### src/rtl/pic16f84_hex_loader_pkg.sv
// pic16f84_hex_pkg
// Shared definitions for the Intel HEX program-memory loader:
//   - state encoding of the record parser
//   - record type (TT) codes
//   - error codes reported on err_code_out
//   - ASCII framing characters
//   - hex_decode: ASCII hex digit -> {valid, nibble}
package pic16f84_hex_pkg;

  typedef logic [3:0] state_t;

  // Parser states; everything up to ST_CSUM is a character-accepting state,
  // which the top relies on when deriving ch_ready_out.
  localparam state_t ST_IDLE  = 4'd0;
  localparam state_t ST_COUNT = 4'd1;
  localparam state_t ST_ADDR  = 4'd2;
  localparam state_t ST_TYPE  = 4'd3;
  localparam state_t ST_DATA  = 4'd4;
  localparam state_t ST_CSUM  = 4'd5;
  localparam state_t ST_CHECK = 4'd6;
  localparam state_t ST_WRITE = 4'd7;
  localparam state_t ST_DONE  = 4'd8;
  localparam state_t ST_ERR   = 4'd9;

  localparam logic [7:0] TT_DATA = 8'h00;
  localparam logic [7:0] TT_EOF  = 8'h01;
  localparam logic [7:0] TT_ESA  = 8'h02;
  localparam logic [7:0] TT_SSA  = 8'h03;
  localparam logic [7:0] TT_ELA  = 8'h04;
  localparam logic [7:0] TT_SLA  = 8'h05;

  localparam logic [2:0] ERR_NONE    = 3'd0;
  localparam logic [2:0] ERR_BADCHAR = 3'd1;
  localparam logic [2:0] ERR_LEN     = 3'd2;
  localparam logic [2:0] ERR_CSUM    = 3'd3;
  localparam logic [2:0] ERR_TYPE    = 3'd4;
  localparam logic [2:0] ERR_ALIGN   = 3'd5;
  localparam logic [2:0] ERR_RANGE   = 3'd6;

  localparam logic [7:0] ASCII_COLON = 8'h3A;
  localparam logic [7:0] ASCII_CR    = 8'h0D;
  localparam logic [7:0] ASCII_LF    = 8'h0A;

  // Returns {valid, value}. Letters map through the low ASCII nibble:
  // 'A'/'a' have low nibble 1, so adding 9 yields 10.
  function automatic logic [4:0] hex_decode(input logic [7:0] ch);
    logic [3:0] low;
    low = ch[3:0] + 4'd9;
    if (ch >= 8'h30 && ch <= 8'h39)
      hex_decode = {1'b1, ch[3:0]};
    else if ((ch >= 8'h41 && ch <= 8'h46) || (ch >= 8'h61 && ch <= 8'h66))
      hex_decode = {1'b1, low};
    else
      hex_decode = 5'd0;
  endfunction

endpackage

### src/rtl/pic16f84_hex_loader_if.sv
// pic16f84_hex_loader_if
// Bundles the character stream, program-memory write port and status of the
// HEX loader.
//   master: character source / memory side (drives clr_in, ch_valid_in, ch_in)
//   slave : the loader (drives ready, write strobe/address/data and status)
interface pic16f84_hex_loader_if
  import pic16f84_hex_pkg::*;
#(
  parameter int ADDR_W = 14
);
  logic              clr_in;
  logic              ch_valid_in;
  logic [7:0]        ch_in;
  logic              ch_ready_out;
  logic              wr_en_out;
  logic [ADDR_W-1:0] wr_addr_out;
  logic [13:0]       wr_data_out;
  logic              busy_out;
  logic              done_out;
  logic              err_out;
  logic [2:0]        err_code_out;

  modport master (
    output clr_in, ch_valid_in, ch_in,
    input  ch_ready_out, wr_en_out, wr_addr_out, wr_data_out,
           busy_out, done_out, err_out, err_code_out
  );

  modport slave (
    input  clr_in, ch_valid_in, ch_in,
    output ch_ready_out, wr_en_out, wr_addr_out, wr_data_out,
           busy_out, done_out, err_out, err_code_out
  );
endinterface

### src/rtl/pic16f84_hex_loader_recbuf.sv
// pic16f84_hex_recbuf
// Record data buffer, MAX_DATA bytes.
//   clk       : clock
//   byte_we   : store byte_data at byte_idx on the rising edge
//   byte_idx  : byte position within the record
//   byte_data : data byte
//   word_idx  : word number i, reads bytes 2*i (lo) and 2*i+1 (hi)
//   word_lo   : byte 2*i
//   word_hi   : byte 2*i+1
module pic16f84_hex_recbuf
  import pic16f84_hex_pkg::*;
#(
  parameter int MAX_DATA = 16,
  parameter int BIDX_W   = 4,
  parameter int WIDX_W   = 3
)(
  input  logic              clk,
  input  logic              byte_we,
  input  logic [BIDX_W-1:0] byte_idx,
  input  logic [7:0]        byte_data,
  input  logic [WIDX_W-1:0] word_idx,
  output logic [7:0]        word_lo,
  output logic [7:0]        word_hi
);
  logic [7:0] mem [MAX_DATA];

  // Plain storage; contents are only read for bytes the current record wrote.
  always_ff @(posedge clk) begin
    if (byte_we)
      mem[byte_idx] <= byte_data;
  end

  assign word_lo = mem[{word_idx, 1'b0}];
  assign word_hi = mem[{word_idx, 1'b1}];
endmodule

### src/rtl/pic16f84_hex_loader.sv
// pic16f84_hex_loader
// Streaming Intel HEX parser that checksums each :LLAAAATT<data>CC record and
// only then writes its 14-bit words into PIC16F84 program memory.
//   clk_in   : clock, rising edge
//   rst_n_in : synchronous active-low reset
//   bus      : pic16f84_hex_loader_if.slave
//              clr_in re-arm, ch_valid_in/ch_in/ch_ready_out character
//              handshake, wr_en_out/wr_addr_out/wr_data_out word writes,
//              busy_out/done_out/err_out/err_code_out status
module pic16f84_hex_loader
  import pic16f84_hex_pkg::*;
#(
  parameter int ADDR_W   = 14,
  parameter int MAX_DATA = 16
)(
  input logic                  clk_in,
  input logic                  rst_n_in,
  pic16f84_hex_loader_if.slave bus
);
  localparam int BIDX_W = (MAX_DATA > 2) ? $clog2(MAX_DATA) : 1;
  localparam int WIDX_W = (BIDX_W > 1) ? BIDX_W - 1 : 1;

  state_t            state, state_nxt;
  logic [1:0]        nib_cnt, nib_cnt_nxt;
  logic [3:0]        nib_hi, nib_hi_nxt;
  logic [7:0]        ll, ll_nxt;
  logic [15:0]       addr, addr_nxt;
  logic [7:0]        tt, tt_nxt;
  logic [7:0]        sum, sum_nxt;
  logic [7:0]        data_cnt, data_cnt_nxt;
  logic [7:0]        wr_idx, wr_idx_nxt;

  logic              wr_en_nxt;
  logic [ADDR_W-1:0] wr_addr_nxt;
  logic [13:0]       wr_data_nxt;
  logic              done_nxt, err_nxt;
  logic [2:0]        err_code_nxt;

  logic              accept;
  logic              nib_ok;
  logic [3:0]        nib_val;
  logic [7:0]        cur_byte;
  logic              buf_we;
  logic [7:0]        lo_byte, hi_byte;
  logic [16:0]       last_word;
  logic [ADDR_W-1:0] word_addr;
  logic              unused_hi_bits;

  assign accept         = bus.ch_valid_in && bus.ch_ready_out;
  assign {nib_ok, nib_val} = hex_decode(bus.ch_in);
  assign cur_byte       = {nib_hi, nib_val};
  assign buf_we         = accept && nib_ok && (state == ST_DATA) && nib_cnt[0] && !bus.clr_in;
  // Word address of the last word the record would write; anything set at or
  // above bit ADDR_W means the record runs off the end of program memory.
  assign last_word      = {2'b00, addr[15:1]} + {10'd0, ll[7:1]} - 17'd1;
  assign word_addr      = ADDR_W'(addr[15:1]) + ADDR_W'(wr_idx);
  // Upper two bits of the high byte are not part of a 14-bit instruction.
  assign unused_hi_bits = ^hi_byte[7:6];

  pic16f84_hex_recbuf #(
    .MAX_DATA(MAX_DATA),
    .BIDX_W  (BIDX_W),
    .WIDX_W  (WIDX_W)
  ) u_recbuf (
    .clk      (clk_in),
    .byte_we  (buf_we),
    .byte_idx (data_cnt[BIDX_W-1:0]),
    .byte_data(cur_byte),
    .word_idx (wr_idx[WIDX_W-1:0]),
    .word_lo  (lo_byte),
    .word_hi  (hi_byte)
  );

  // Next-state logic: each accepted character either completes a nibble,
  // a byte, or a field. Bytes are assembled from nib_hi plus the current
  // nibble, so the checksum accumulates on every second nibble.
  always_comb begin
    state_nxt    = state;
    nib_cnt_nxt  = nib_cnt;
    nib_hi_nxt   = nib_hi;
    ll_nxt       = ll;
    addr_nxt     = addr;
    tt_nxt       = tt;
    sum_nxt      = sum;
    data_cnt_nxt = data_cnt;
    wr_idx_nxt   = wr_idx;
    wr_en_nxt    = 1'b0;
    wr_addr_nxt  = bus.wr_addr_out;
    wr_data_nxt  = bus.wr_data_out;
    done_nxt     = bus.done_out;
    err_nxt      = bus.err_out;
    err_code_nxt = bus.err_code_out;

    if (bus.clr_in) begin
      state_nxt    = ST_IDLE;
      done_nxt     = 1'b0;
      err_nxt      = 1'b0;
      err_code_nxt = ERR_NONE;
    end else begin
      case (state)
        ST_IDLE: begin
          if (accept && bus.ch_in == ASCII_COLON) begin
            state_nxt    = ST_COUNT;
            nib_cnt_nxt  = 2'd0;
            ll_nxt       = 8'd0;
            addr_nxt     = 16'd0;
            tt_nxt       = 8'd0;
            sum_nxt      = 8'd0;
            data_cnt_nxt = 8'd0;
            wr_idx_nxt   = 8'd0;
          end
        end

        ST_COUNT, ST_ADDR, ST_TYPE, ST_DATA, ST_CSUM: begin
          if (accept) begin
            if (!nib_ok) begin
              state_nxt    = ST_ERR;
              err_nxt      = 1'b1;
              err_code_nxt = ERR_BADCHAR;
            end else if (state == ST_ADDR) begin
              addr_nxt    = {addr[11:0], nib_val};
              nib_cnt_nxt = nib_cnt + 2'd1;
              if (nib_cnt[0])
                sum_nxt = sum + {addr[3:0], nib_val};
              if (nib_cnt == 2'd3)
                state_nxt = ST_TYPE;
            end else if (!nib_cnt[0]) begin
              nib_hi_nxt  = nib_val;
              nib_cnt_nxt = 2'd1;
            end else begin
              nib_cnt_nxt = 2'd0;
              sum_nxt     = sum + cur_byte;
              case (state)
                ST_COUNT: begin
                  ll_nxt = cur_byte;
                  if (cur_byte > 8'(MAX_DATA)) begin
                    state_nxt    = ST_ERR;
                    err_nxt      = 1'b1;
                    err_code_nxt = ERR_LEN;
                  end else begin
                    state_nxt = ST_ADDR;
                  end
                end
                ST_TYPE: begin
                  tt_nxt = cur_byte;
                  if (cur_byte > TT_SLA) begin
                    state_nxt    = ST_ERR;
                    err_nxt      = 1'b1;
                    err_code_nxt = ERR_TYPE;
                  end else if (cur_byte == TT_DATA && ll[0]) begin
                    state_nxt    = ST_ERR;
                    err_nxt      = 1'b1;
                    err_code_nxt = ERR_LEN;
                  end else if (ll == 8'd0) begin
                    state_nxt = ST_CSUM;
                  end else begin
                    state_nxt = ST_DATA;
                  end
                end
                ST_DATA: begin
                  data_cnt_nxt = data_cnt + 8'd1;
                  if (data_cnt + 8'd1 == ll)
                    state_nxt = ST_CSUM;
                end
                default: begin
                  state_nxt = ST_CHECK;
                end
              endcase
            end
          end
        end

        // Zero-length data records have no last word, so the range check
        // only applies when there is at least one word to write.
        ST_CHECK: begin
          if (sum != 8'd0) begin
            state_nxt    = ST_ERR;
            err_nxt      = 1'b1;
            err_code_nxt = ERR_CSUM;
          end else if (tt == TT_DATA && addr[0]) begin
            state_nxt    = ST_ERR;
            err_nxt      = 1'b1;
            err_code_nxt = ERR_ALIGN;
          end else if (tt == TT_DATA && ll != 8'd0 && (last_word >> ADDR_W) != 17'd0) begin
            state_nxt    = ST_ERR;
            err_nxt      = 1'b1;
            err_code_nxt = ERR_RANGE;
          end else if (tt == TT_DATA && ll != 8'd0) begin
            state_nxt   = ST_WRITE;
            wr_en_nxt   = 1'b1;
            wr_addr_nxt = word_addr;
            wr_data_nxt = {hi_byte[5:0], lo_byte};
            wr_idx_nxt  = wr_idx + 8'd1;
          end else if (tt == TT_EOF) begin
            state_nxt = ST_DONE;
            done_nxt  = 1'b1;
          end else begin
            state_nxt = ST_IDLE;
          end
        end

        // Word 0 went out on the CHECK->WRITE edge; wr_idx is the next word.
        ST_WRITE: begin
          if (wr_idx == {1'b0, ll[7:1]}) begin
            state_nxt = ST_IDLE;
          end else begin
            wr_en_nxt   = 1'b1;
            wr_addr_nxt = word_addr;
            wr_data_nxt = {hi_byte[5:0], lo_byte};
            wr_idx_nxt  = wr_idx + 8'd1;
          end
        end

        ST_DONE, ST_ERR: begin
          state_nxt = state;
        end

        default: begin
          state_nxt = ST_IDLE;
        end
      endcase
    end
  end

  // State and output registers. ready/busy are decoded from the next state so
  // they line up with the state they describe.
  always_ff @(posedge clk_in) begin
    if (!rst_n_in) begin
      state            <= ST_IDLE;
      nib_cnt          <= 2'd0;
      nib_hi           <= 4'd0;
      ll               <= 8'd0;
      addr             <= 16'd0;
      tt               <= 8'd0;
      sum              <= 8'd0;
      data_cnt         <= 8'd0;
      wr_idx           <= 8'd0;
      bus.ch_ready_out <= 1'b1;
      bus.wr_en_out    <= 1'b0;
      bus.wr_addr_out  <= '0;
      bus.wr_data_out  <= 14'd0;
      bus.busy_out     <= 1'b0;
      bus.done_out     <= 1'b0;
      bus.err_out      <= 1'b0;
      bus.err_code_out <= ERR_NONE;
    end else begin
      state            <= state_nxt;
      nib_cnt          <= nib_cnt_nxt;
      nib_hi           <= nib_hi_nxt;
      ll               <= ll_nxt;
      addr             <= addr_nxt;
      tt               <= tt_nxt;
      sum              <= sum_nxt;
      data_cnt         <= data_cnt_nxt;
      wr_idx           <= wr_idx_nxt;
      bus.ch_ready_out <= (state_nxt <= ST_CSUM);
      bus.wr_en_out    <= wr_en_nxt;
      bus.wr_addr_out  <= wr_addr_nxt;
      bus.wr_data_out  <= wr_data_nxt;
      bus.busy_out     <= !(state_nxt == ST_IDLE || state_nxt == ST_DONE || state_nxt == ST_ERR);
      bus.done_out     <= done_nxt;
      bus.err_out      <= err_nxt;
      bus.err_code_out <= err_code_nxt;
    end
  end
endmodule

### src/flat_wrapper.sv
// flat-port wrapper written by rule: the top's interface ports become plain ports
module pic16f84_hex_loader_flat import pic16f84_hex_pkg::*;
#(
  parameter int ADDR_W   = 14,
  parameter int MAX_DATA = 16
)
  (clk_in, rst_n_in, bus_clr_in, bus_ch_valid_in, bus_ch_in, bus_ch_ready_out, bus_wr_en_out, bus_wr_addr_out, bus_wr_data_out, bus_busy_out, bus_done_out, bus_err_out, bus_err_code_out);
  pic16f84_hex_loader_if #(.ADDR_W(ADDR_W)) bus_i ();
  input logic clk_in;
  input logic rst_n_in;
  input wire logic [$bits(bus_i.clr_in)-1:0] bus_clr_in;
  input wire logic [$bits(bus_i.ch_valid_in)-1:0] bus_ch_valid_in;
  input wire logic [$bits(bus_i.ch_in)-1:0] bus_ch_in;
  output wire logic [$bits(bus_i.ch_ready_out)-1:0] bus_ch_ready_out;
  output wire logic [$bits(bus_i.wr_en_out)-1:0] bus_wr_en_out;
  output wire logic [$bits(bus_i.wr_addr_out)-1:0] bus_wr_addr_out;
  output wire logic [$bits(bus_i.wr_data_out)-1:0] bus_wr_data_out;
  output wire logic [$bits(bus_i.busy_out)-1:0] bus_busy_out;
  output wire logic [$bits(bus_i.done_out)-1:0] bus_done_out;
  output wire logic [$bits(bus_i.err_out)-1:0] bus_err_out;
  output wire logic [$bits(bus_i.err_code_out)-1:0] bus_err_code_out;
  assign bus_i.clr_in = bus_clr_in;
  assign bus_i.ch_valid_in = bus_ch_valid_in;
  assign bus_i.ch_in = bus_ch_in;
  assign bus_ch_ready_out = bus_i.ch_ready_out;
  assign bus_wr_en_out = bus_i.wr_en_out;
  assign bus_wr_addr_out = bus_i.wr_addr_out;
  assign bus_wr_data_out = bus_i.wr_data_out;
  assign bus_busy_out = bus_i.busy_out;
  assign bus_done_out = bus_i.done_out;
  assign bus_err_out = bus_i.err_out;
  assign bus_err_code_out = bus_i.err_code_out;
  pic16f84_hex_loader #(.ADDR_W(ADDR_W), .MAX_DATA(MAX_DATA)) u_core (.clk_in(clk_in), .rst_n_in(rst_n_in), .bus(bus_i));
endmodule
### config.mk
export PLATFORM = ihp-sg13g2
export DESIGN_NAME = pic16f84_hex_loader_flat
export DESIGN_NICKNAME = d
export VERILOG_FILES = /design/src/rtl/pic16f84_hex_loader_pkg.sv /design/src/rtl/pic16f84_hex_loader_if.sv /design/src/rtl/pic16f84_hex_loader_recbuf.sv /design/src/rtl/pic16f84_hex_loader.sv /design/src/flat_wrapper.sv
export SDC_FILE = /design/constraint.sdc
export NUM_CORES = 1
export LEC_CHECK = 0
export BUFFER_PORTS_ARGS = -buffer_cell sg13g2_buf_2
export CAP_MARGIN = 10
export CORE_MARGIN = 20
export CORE_UTILIZATION = 45
export CTS_CLUSTER_DIAMETER = 60
export DETAILED_ROUTE_END_ITERATION = 8
export MAX_ROUTING_LAYER = Metal4
export PLACE_DENSITY_LB_ADDON = 0.2
export SYNTH_ARGS = -nofsm -noshare
export SYNTH_HDL_FRONTEND = slang
export SYNTH_SLANG_ARGS = --single-unit
### constraint.sdc
create_clock -name clk_in -period 5 [get_ports clk_in]
set_input_delay 0.25 -clock clk_in [delete_from_list [all_inputs] [get_ports clk_in]]
set_output_delay 0.25 -clock clk_in [all_outputs]
set_load 0.05 [all_outputs]
==> results of run 1 <==
## cell usage in the layout, fill, tap and decap left out, drive strengths merged, types with 30 or more instances in the layout
cell type,synthesis,routed
a21oi,94,94
and2,49,49
buf,132,203
dfrbpq,217,217
inv,46,54
mux2,44,44
nand2,173,173
nand2b,49,49
nand3,50,50
nor2,112,112
nor3,51,51
o21ai,140,140
tiehi,1,217
xnor2,30,30
## final timing paths
check             cells past startpoint                                      to  slack (ps)                                start
setup / recovery                     14  u_core.bus.wr_data_out[5]$_SDFFE_PN0P_        1860            u_core.ll[1]$_SDFFE_PN0P_
hold / removal                        2               u_core.tt[7]$_SDFFE_PN0P_         160                             rst_n_in
setup reg to reg                     14  u_core.bus.wr_data_out[5]$_SDFFE_PN0P_        1860            u_core.ll[1]$_SDFFE_PN0P_
hold reg to reg                       2     u_core.u_recbuf.mem[8][3]$_DFFE_PP_         280  u_core.u_recbuf.mem[8][3]$_DFFE_PP_
## through the flow
stage / area, sq um / worst slack (ps)
CTS: 26200 / 1940
detailed placement: 24300 / 1930
global route: 26200 / 1650
finish: 26200 / 1860
floorplan: 24300 / 2860
global placement: 24300 / 2150
## routing by layer
metal | vias up | part of all wire | GRT usage
Metal3 | 170 | 0.47 | 0.138
Metal1 | 5381 | - | -
Metal4 | 0 | 0.021 | 0.000992
Metal5 | - | 0 | -
Metal2 | 4618 | 0.51 | 0.192
## where the power goes
part	total [W]	internal (W)	switching (W)
sequential	0.00235	0.00235	0.00000000649
combinational	0.0000563	0.0000101	0.0000460
clock	0.00173	0.00116	0.000568
## logic make-up after synthesis
group	synth area share
other	0.000320
flip-flops	0.468
buffers and inverters	0.0618
multiplexers	0.0822
AO/OA/AOI/OAI	0.130
AND/OR/NAND/NOR	0.229
XOR/XNOR	0.0288
## flip-flops by register name, indices dropped and copies added (netlist names), 3 cells and up, named ones only
name,count
u_core.addr,16
u_core.bus.err_code_out,3
u_core.bus.wr_addr_out,14
u_core.bus.wr_data_out,14
u_core.data_cnt,8
u_core.ll,8
u_core.nib_hi,4
u_core.state,4
u_core.sum,8
u_core.tt,8
u_core.u_recbuf.mem,112
u_core.wr_idx,8
## cell type report
class,count,area (sq um),share of cell area
clock buffer,46,1800,0.0688
clock inverter,8,67.1,0.00256
inverter,46,250,0.00955
multi-input combinational,1009,10700,0.407
sequential,217,10600,0.405
tie,217,1570,0.0601
timing repair buffer,157,1220,0.0467
==> impl_metrics.tcl, run 1 <==
set metrics [dict create \
    pin_count 48 \
    fanout_violations 0 \
    synth_area_per_cell_sq_um 16.2 \
    total_cts_buffers 41 \
    setup_total_negative_slack_ps 0 \
    track_usage 0.113 \
    netlist_area_sq_um 22700 \
    rsz0062_at_grt "no" \
    skew_ps 8.24 \
    synth_seq_area_share 0.468 \
    insertion_delay_ps 290 \
    grt_start_max_net_pins 9 \
    cts.htree.levels 3 \
    slew_violations 0 \
    fillers 2800 \
    final_clock_period_utilization_by_the_worst_path 0.628 \
    postSynthCellCount 1405 \
    power_per_cell_area_nw_per_um2 158 \
    worst-endpoint-arrival_ps 3300 \
    yosys_top_cell_area_share 0.468 \
    cp-end-kind "flop" \
    placed_cells 1646 \
    status "finished clean" \
    crit_chain "and2_1 -> a221oi_1 -> o21ai_1 -> nand3_1 -> a221oi_1 -> mux2_2 -> or3_1 -> a221oi_1 -> a21oi_2 -> buf_1 -> buf_1 -> buf_1 -> and2_1 -> nor3_2" \
    postRouteAntennaNets 0 \
    slowest_stage "sg13g2_a221oi_1" \
    yosysTopAreaCell "sg13g2_dfrbpq_1" \
    hold_path.class "in -> reg" \
    tritoncts "done" \
    grt_antenna_before_repair 0 \
    hold-worst-slack_ps 164 \
    floorplan.core_area_sq_um 49100 \
    grt_first_pass_wirelength_mm 68.3 \
    setup.worst_path.start_class "flop" \
    synth.lib_cells_used.distinct 36 \
    die-area_sq_um 70000 \
    clkSinkCount 217 \
    wl_metal2_mm 22.2 \
    layout_min_cycle_time_ps 3140 \
    vias 10169 \
    dr_wl_metal3_mm 20.4 \
    drcViolationCount 0 \
    cts_resizes 0 \
    fin_util 0.533 \
    synth_area_leaders "sg13g2_dfrbpq_1 (47%), sg13g2_o21ai_1 (5.6%), sg13g2_nand2_1 (5.5%)" \
    cts_max_path_buffers 3 \
    clkTransAtPathRegs_ps 20 \
    cp_max_fo 8 \
    synth_common_cells "sg13g2_dfrbpq_1 (217), sg13g2_nand2_1 (173), sg13g2_o21ai_1 (140)" \
    starting_density_of_the_core 0.462 \
    post-synth-top-count-cell "sg13g2_dfrbpq_1" \
    worst_ir_drop_on_vdd_mv 3.84 \
    initial_drc_count 537 \
    route.detailed.wl_per_inst_microns 25.6 \
    cp.required_ps 5160 \
    dieWidth_microns 265 \
    slew_headroom 0.728 \
    metal4_length_microns 894 \
    setup_violations 0 \
    layout-drive-gt1-share 0.0765 \
    max_stage_delay_ps 500 \
    n_tap_cell 0 \
    drt_pre_antenna_iters 5 \
    worst_path_dominant_cell_family "compound AO/OA/AOI/OAI gates" \
    p_leak_nw 1550 \
    postCtsSetupBuffers 0 \
    routed_via_density 5.98 \
    critPathBufInv 3 \
    wl_mm 43.5 \
    crit_type "reg -> reg" \
    grt_overflow 0 \
    synth_top_flop_cell "sg13g2_dfrbpq_1" \
    die_height_microns 265 \
    stdcell_count 1700 \
    final_net_count 1701 \
    io_buffers 47 \
    number_of_global_route_vias_before_repair 10484 \
    rows 58 \
    power.total_w 0.00413 \
    dp_hpwl_mm 33.8 \
    area_growth_pct 15.5 \
    clk_root_buffer_cell "sg13g2_buf_8" \
    yosys_warnings 1 \
    routabilityCongestion 0.624 \
    max_freq_mhz 318 \
    ys_seq_elements 217 \
    n_antenna_cell 0 \
    maxCapViolations 0 \
    worst_pin_slew_ps 682 \
    cts-hold-fix-buffers 0 \
    final-hold-violation-count 0 \
]
(Power assumes the default switching activity.)
==> run 2: changes to the inputs <==
ABC_AREA = 1   (was unset)
clock period = 3.26 ns   (was 5 ns; I/O delays follow)
==> impl_metrics.tcl, run 2 <==
set metrics [dict create \
    p_leak_nw 1430 \
    dp_hpwl_mm 32.8 \
    layout_common_cells "sg13g2_nand2_1 (243), sg13g2_o21ai_1 (217), sg13g2_dfrbpq_1 (217), sg13g2_tiehi (217), sg13g2_a21oi_1 (166)" \
    final_clock_period_utilization_by_the_worst_path 0.739 \
    netlist_area_sq_um 21300 \
    routed_via_density 5.72 \
    grt_overflow 0 \
    synth_top_flop_cell "sg13g2_dfrbpq_1" \
    path_length_in_cells_of_the_critical_path 19 \
    portion_of_total_power_attributed_to_combinational_logic 0.014 \
    layout_min_cycle_time_ps 2410 \
    worst_ir_drop_on_vdd_mv 4.12 \
    drt_pre_antenna_iters 5 \
    skew_ps 8.41 \
    pin_count 48 \
    largest_register_ffs 112 \
    yosysTopAreaCell "sg13g2_dfrbpq_1" \
    max_stage_delay_ps 300 \
    switching_share 0.148 \
    biggestRegsByFlops "u_core.u_recbuf.mem x112, u_core.addr x16" \
    maxCapViolations 0 \
    hold-worst-slack_ps 128 \
    routabilityCongestion 0.601 \
    ys_seq_elements 217 \
    rsz0062_at_grt "no" \
    track_usage 0.117 \
    clk_root_buffer_cell "sg13g2_buf_8" \
    area_growth_pct 16.1 \
    io_buffers 47 \
    wl_mm 41.8 \
    r2r.worst_path.cells 19 \
    mostFrequentLayoutCell "sg13g2_nand2_1" \
    worst_setup_path_endpoint "u_core.bus.wr_data_out[0]$_SDFFE_PN0P_" \
    internal_power_w 0.00523 \
    clkTransAtPathRegs_ps 20 \
    detailed_place.area_sq_um 23000 \
    final_net_count 1763 \
    rows 56 \
    die-area_sq_um 66200 \
    stdcell_count 1760 \
    r2r_start "u_core.addr[2]$_SDFFE_PN0P_" \
    yosys_top_cell_area_share 0.500 \
    worst_path_dominant_cell_family "simple AND/OR/NAND/NOR gates" \
    grt_start_max_net_pins 9 \
    tritoncts "done" \
    grt_antenna_before_repair 0 \
    crit_chain "inv_1 -> nand2_1 -> a21oi_2 -> nand2_1 -> nand3_1 -> nand2_1 -> nand3_1 -> nand2_2 -> nand3_1 -> nand2_2 -> nand3_1 -> nand3_1 -> nand3_1 -> nand2_2 -> inv_4 -> buf_1 -> buf_1 -> o21ai_1 -> a21oi_1" \
    pwr-share-seq 0.583 \
    postCtsSetupBuffers 0 \
    cp-end-kind "flop" \
    reg2reg_setup_slack_ps 850 \
    slew_violations 0 \
    n_antenna_cell 0 \
    power_per_cell_area_nw_per_um2 249 \
    clkSinkCount 217 \
    crit_type "reg -> reg" \
    postRouteAntennaNets 0 \
    post-route-cell-area_sq_um 24700 \
    cts-hold-fix-buffers 0 \
    vias 10071 \
    layout-drive-gt1-share 0.0784 \
    critPathBufInv 4 \
    synth_seq_area_share 0.500 \
    slew_headroom 0.851 \
    initial_drc_count 579 \
    setup_total_negative_slack_ps 0 \
    switchingPower_w 0.000907 \
    placed_cells 1711 \
    clock_power_share 0.403 \
    total_cts_buffers 38 \
    synth_common_cells "sg13g2_nand2_1 (243), sg13g2_dfrbpq_1 (217), sg13g2_o21ai_1 (217)" \
    post-synth-top-count-cell "sg13g2_nand2_1" \
    yosys_warnings 1 \
    path_common_cell "sg13g2_nand3_1" \
    floorplan.core_area_sq_um 45900 \
    cts_max_path_buffers 3 \
    fanout_violations 0 \
    cp_max_fo 8 \
    number_of_global_route_vias_before_repair 10231 \
    cts_resizes 0 \
    die_height_microns 257 \
    dieWidth_microns 257 \
    worst_pin_slew_ps 373 \
    setup_violations 0 \
    cts.htree.levels 3 \
    synth.lib_cells_used.distinct 36 \
    starting_density_of_the_core 0.463 \
    drcViolationCount 0 \
    hold_path.class "in -> reg" \
    setup.worst_path.start_class "flop" \
    register_with_the_highest_flop_count "u_core.u_recbuf.mem" \
    route.detailed.wl_per_inst_microns 23.7 \
    cp.required_ps 3420 \
    startpoint "u_core.addr[2]$_SDFFE_PN0P_" \
    worst-endpoint-arrival_ps 2570 \
    synth_area_leaders "sg13g2_dfrbpq_1 (50%), sg13g2_o21ai_1 (9.3%), sg13g2_nand2_1 (8.3%)" \
    slowest_stage "sg13g2_dfrbpq_1" \
    timing.rr.end "u_core.bus.wr_data_out[0]$_SDFFE_PN0P_" \
    grt_first_pass_wirelength_mm 66.4 \
    final-hold-violation-count 0 \
    status "finished clean" \
    postSynthCellCount 1453 \
    synth_area_per_cell_sq_um 14.6 \
    max_freq_mhz 415 \
    insertion_delay_ps 290 \
    n_tap_cell 0 \
]
## run 2: cell types whose count changed after synthesis, moves of 20 or more
cell             before  now
sg13g2_and2_1        49    5
sg13g2_nand2_1      173  243
sg13g2_o21ai_1      140  217
sg13g2_a21oi_1       91  166
sg13g2_buf_1        115   54
sg13g2_nand2b_1      49   16
sg13g2_inv_1         46  145
sg13g2_mux4_1        28    0
sg13g2_mux2_1        43    0
sg13g2_nor3_1        39   19
## run 2: layout make-up
| type | instances | area [sq um] |
|---|---|---|
| Multi-Input combinational cell | 980 | 8750 |
| Timing Repair Buffer | 141 | 1110 |
| Sequential cell | 217 | 10600 |
| Fill cell | 2662 | 21300 |
| Clock buffer | 41 | 1660 |
| Tie cell | 217 | 1570 |
| Clock inverter | 8 | 56.2 |
| Inverter | 156 | 891 |
## run 2: worst min-delay path by stage
| stage | from | to | cells past startpoint |
|---|---|---|---|
| 4_1_cts | rst_n_in | u_core.bus.wr_addr_out[1]$_SDFFE_PN0P_ | 3 |
| 5_1_grt | rst_n_in | u_core.bus.wr_addr_out[1]$_SDFFE_PN0P_ | 3 |
| 3_3_place_gp | u_core.bus.err_code_out[2]$_SDFFE_PP0P_ | u_core.bus.err_code_out[2]$_SDFFE_PP0P_ | 2 |
| 3_5_place_dp | u_core.bus.wr_addr_out[9]$_SDFFE_PN0P_ | u_core.bus.wr_addr_out[9]$_SDFFE_PN0P_ | 2 |
| 2_1_floorplan | u_core.tt[3]$_SDFFE_PN0P_ | u_core.tt[3]$_SDFFE_PN0P_ | 2 |
| 6_report | rst_n_in | u_core.bus.wr_addr_out[1]$_SDFFE_PN0P_ | 3 |
## run 2: through the flow
step	util	setup WS [ps]	power (W)
final	0.537	849	0.00614
after global routing	0.537	588	0.00627
after CTS	0.537	837	0.00616
after detailed placement	0.500	878	0.00369
after global placement	0.500	921	0.00369
after floorplan	-	1580	0.00367
## run 2: routing by layer
metal,wire length (microns),track usage
Metal2,22000,0.210
Metal3,18400,0.135
Metal4,1330,0.00204
Metal5,0,-
## run 2: power by group through the flow
stage | Sequential, W | Clock, W | Combinational, W
3_5_place_dp | 0.00361 | 0 | 0.0000808
2_1_floorplan | 0.00361 | 0 | 0.0000592
6_report | 0.00358 | 0.00247 | 0.0000854
4_1_cts | 0.00358 | 0.00250 | 0.0000811
5_1_grt | 0.00358 | 0.00260 | 0.0000981
3_3_place_gp | 0.00361 | 0 | 0.0000801
## run 2: cell families after synthesis
group                  synth area share
AO/OA/AOI/OAI                     0.193
XOR/XNOR                         0.0246
buffers and inverters            0.0879
flip-flops                        0.500
other                          0.000342
AND/OR/NAND/NOR                   0.194
## run 2: worst min-delay path: stages
cell and delay (ps):
sg13g2_buf_2 120, sg13g2_o21ai_1 60, sg13g2_a21oi_1 30
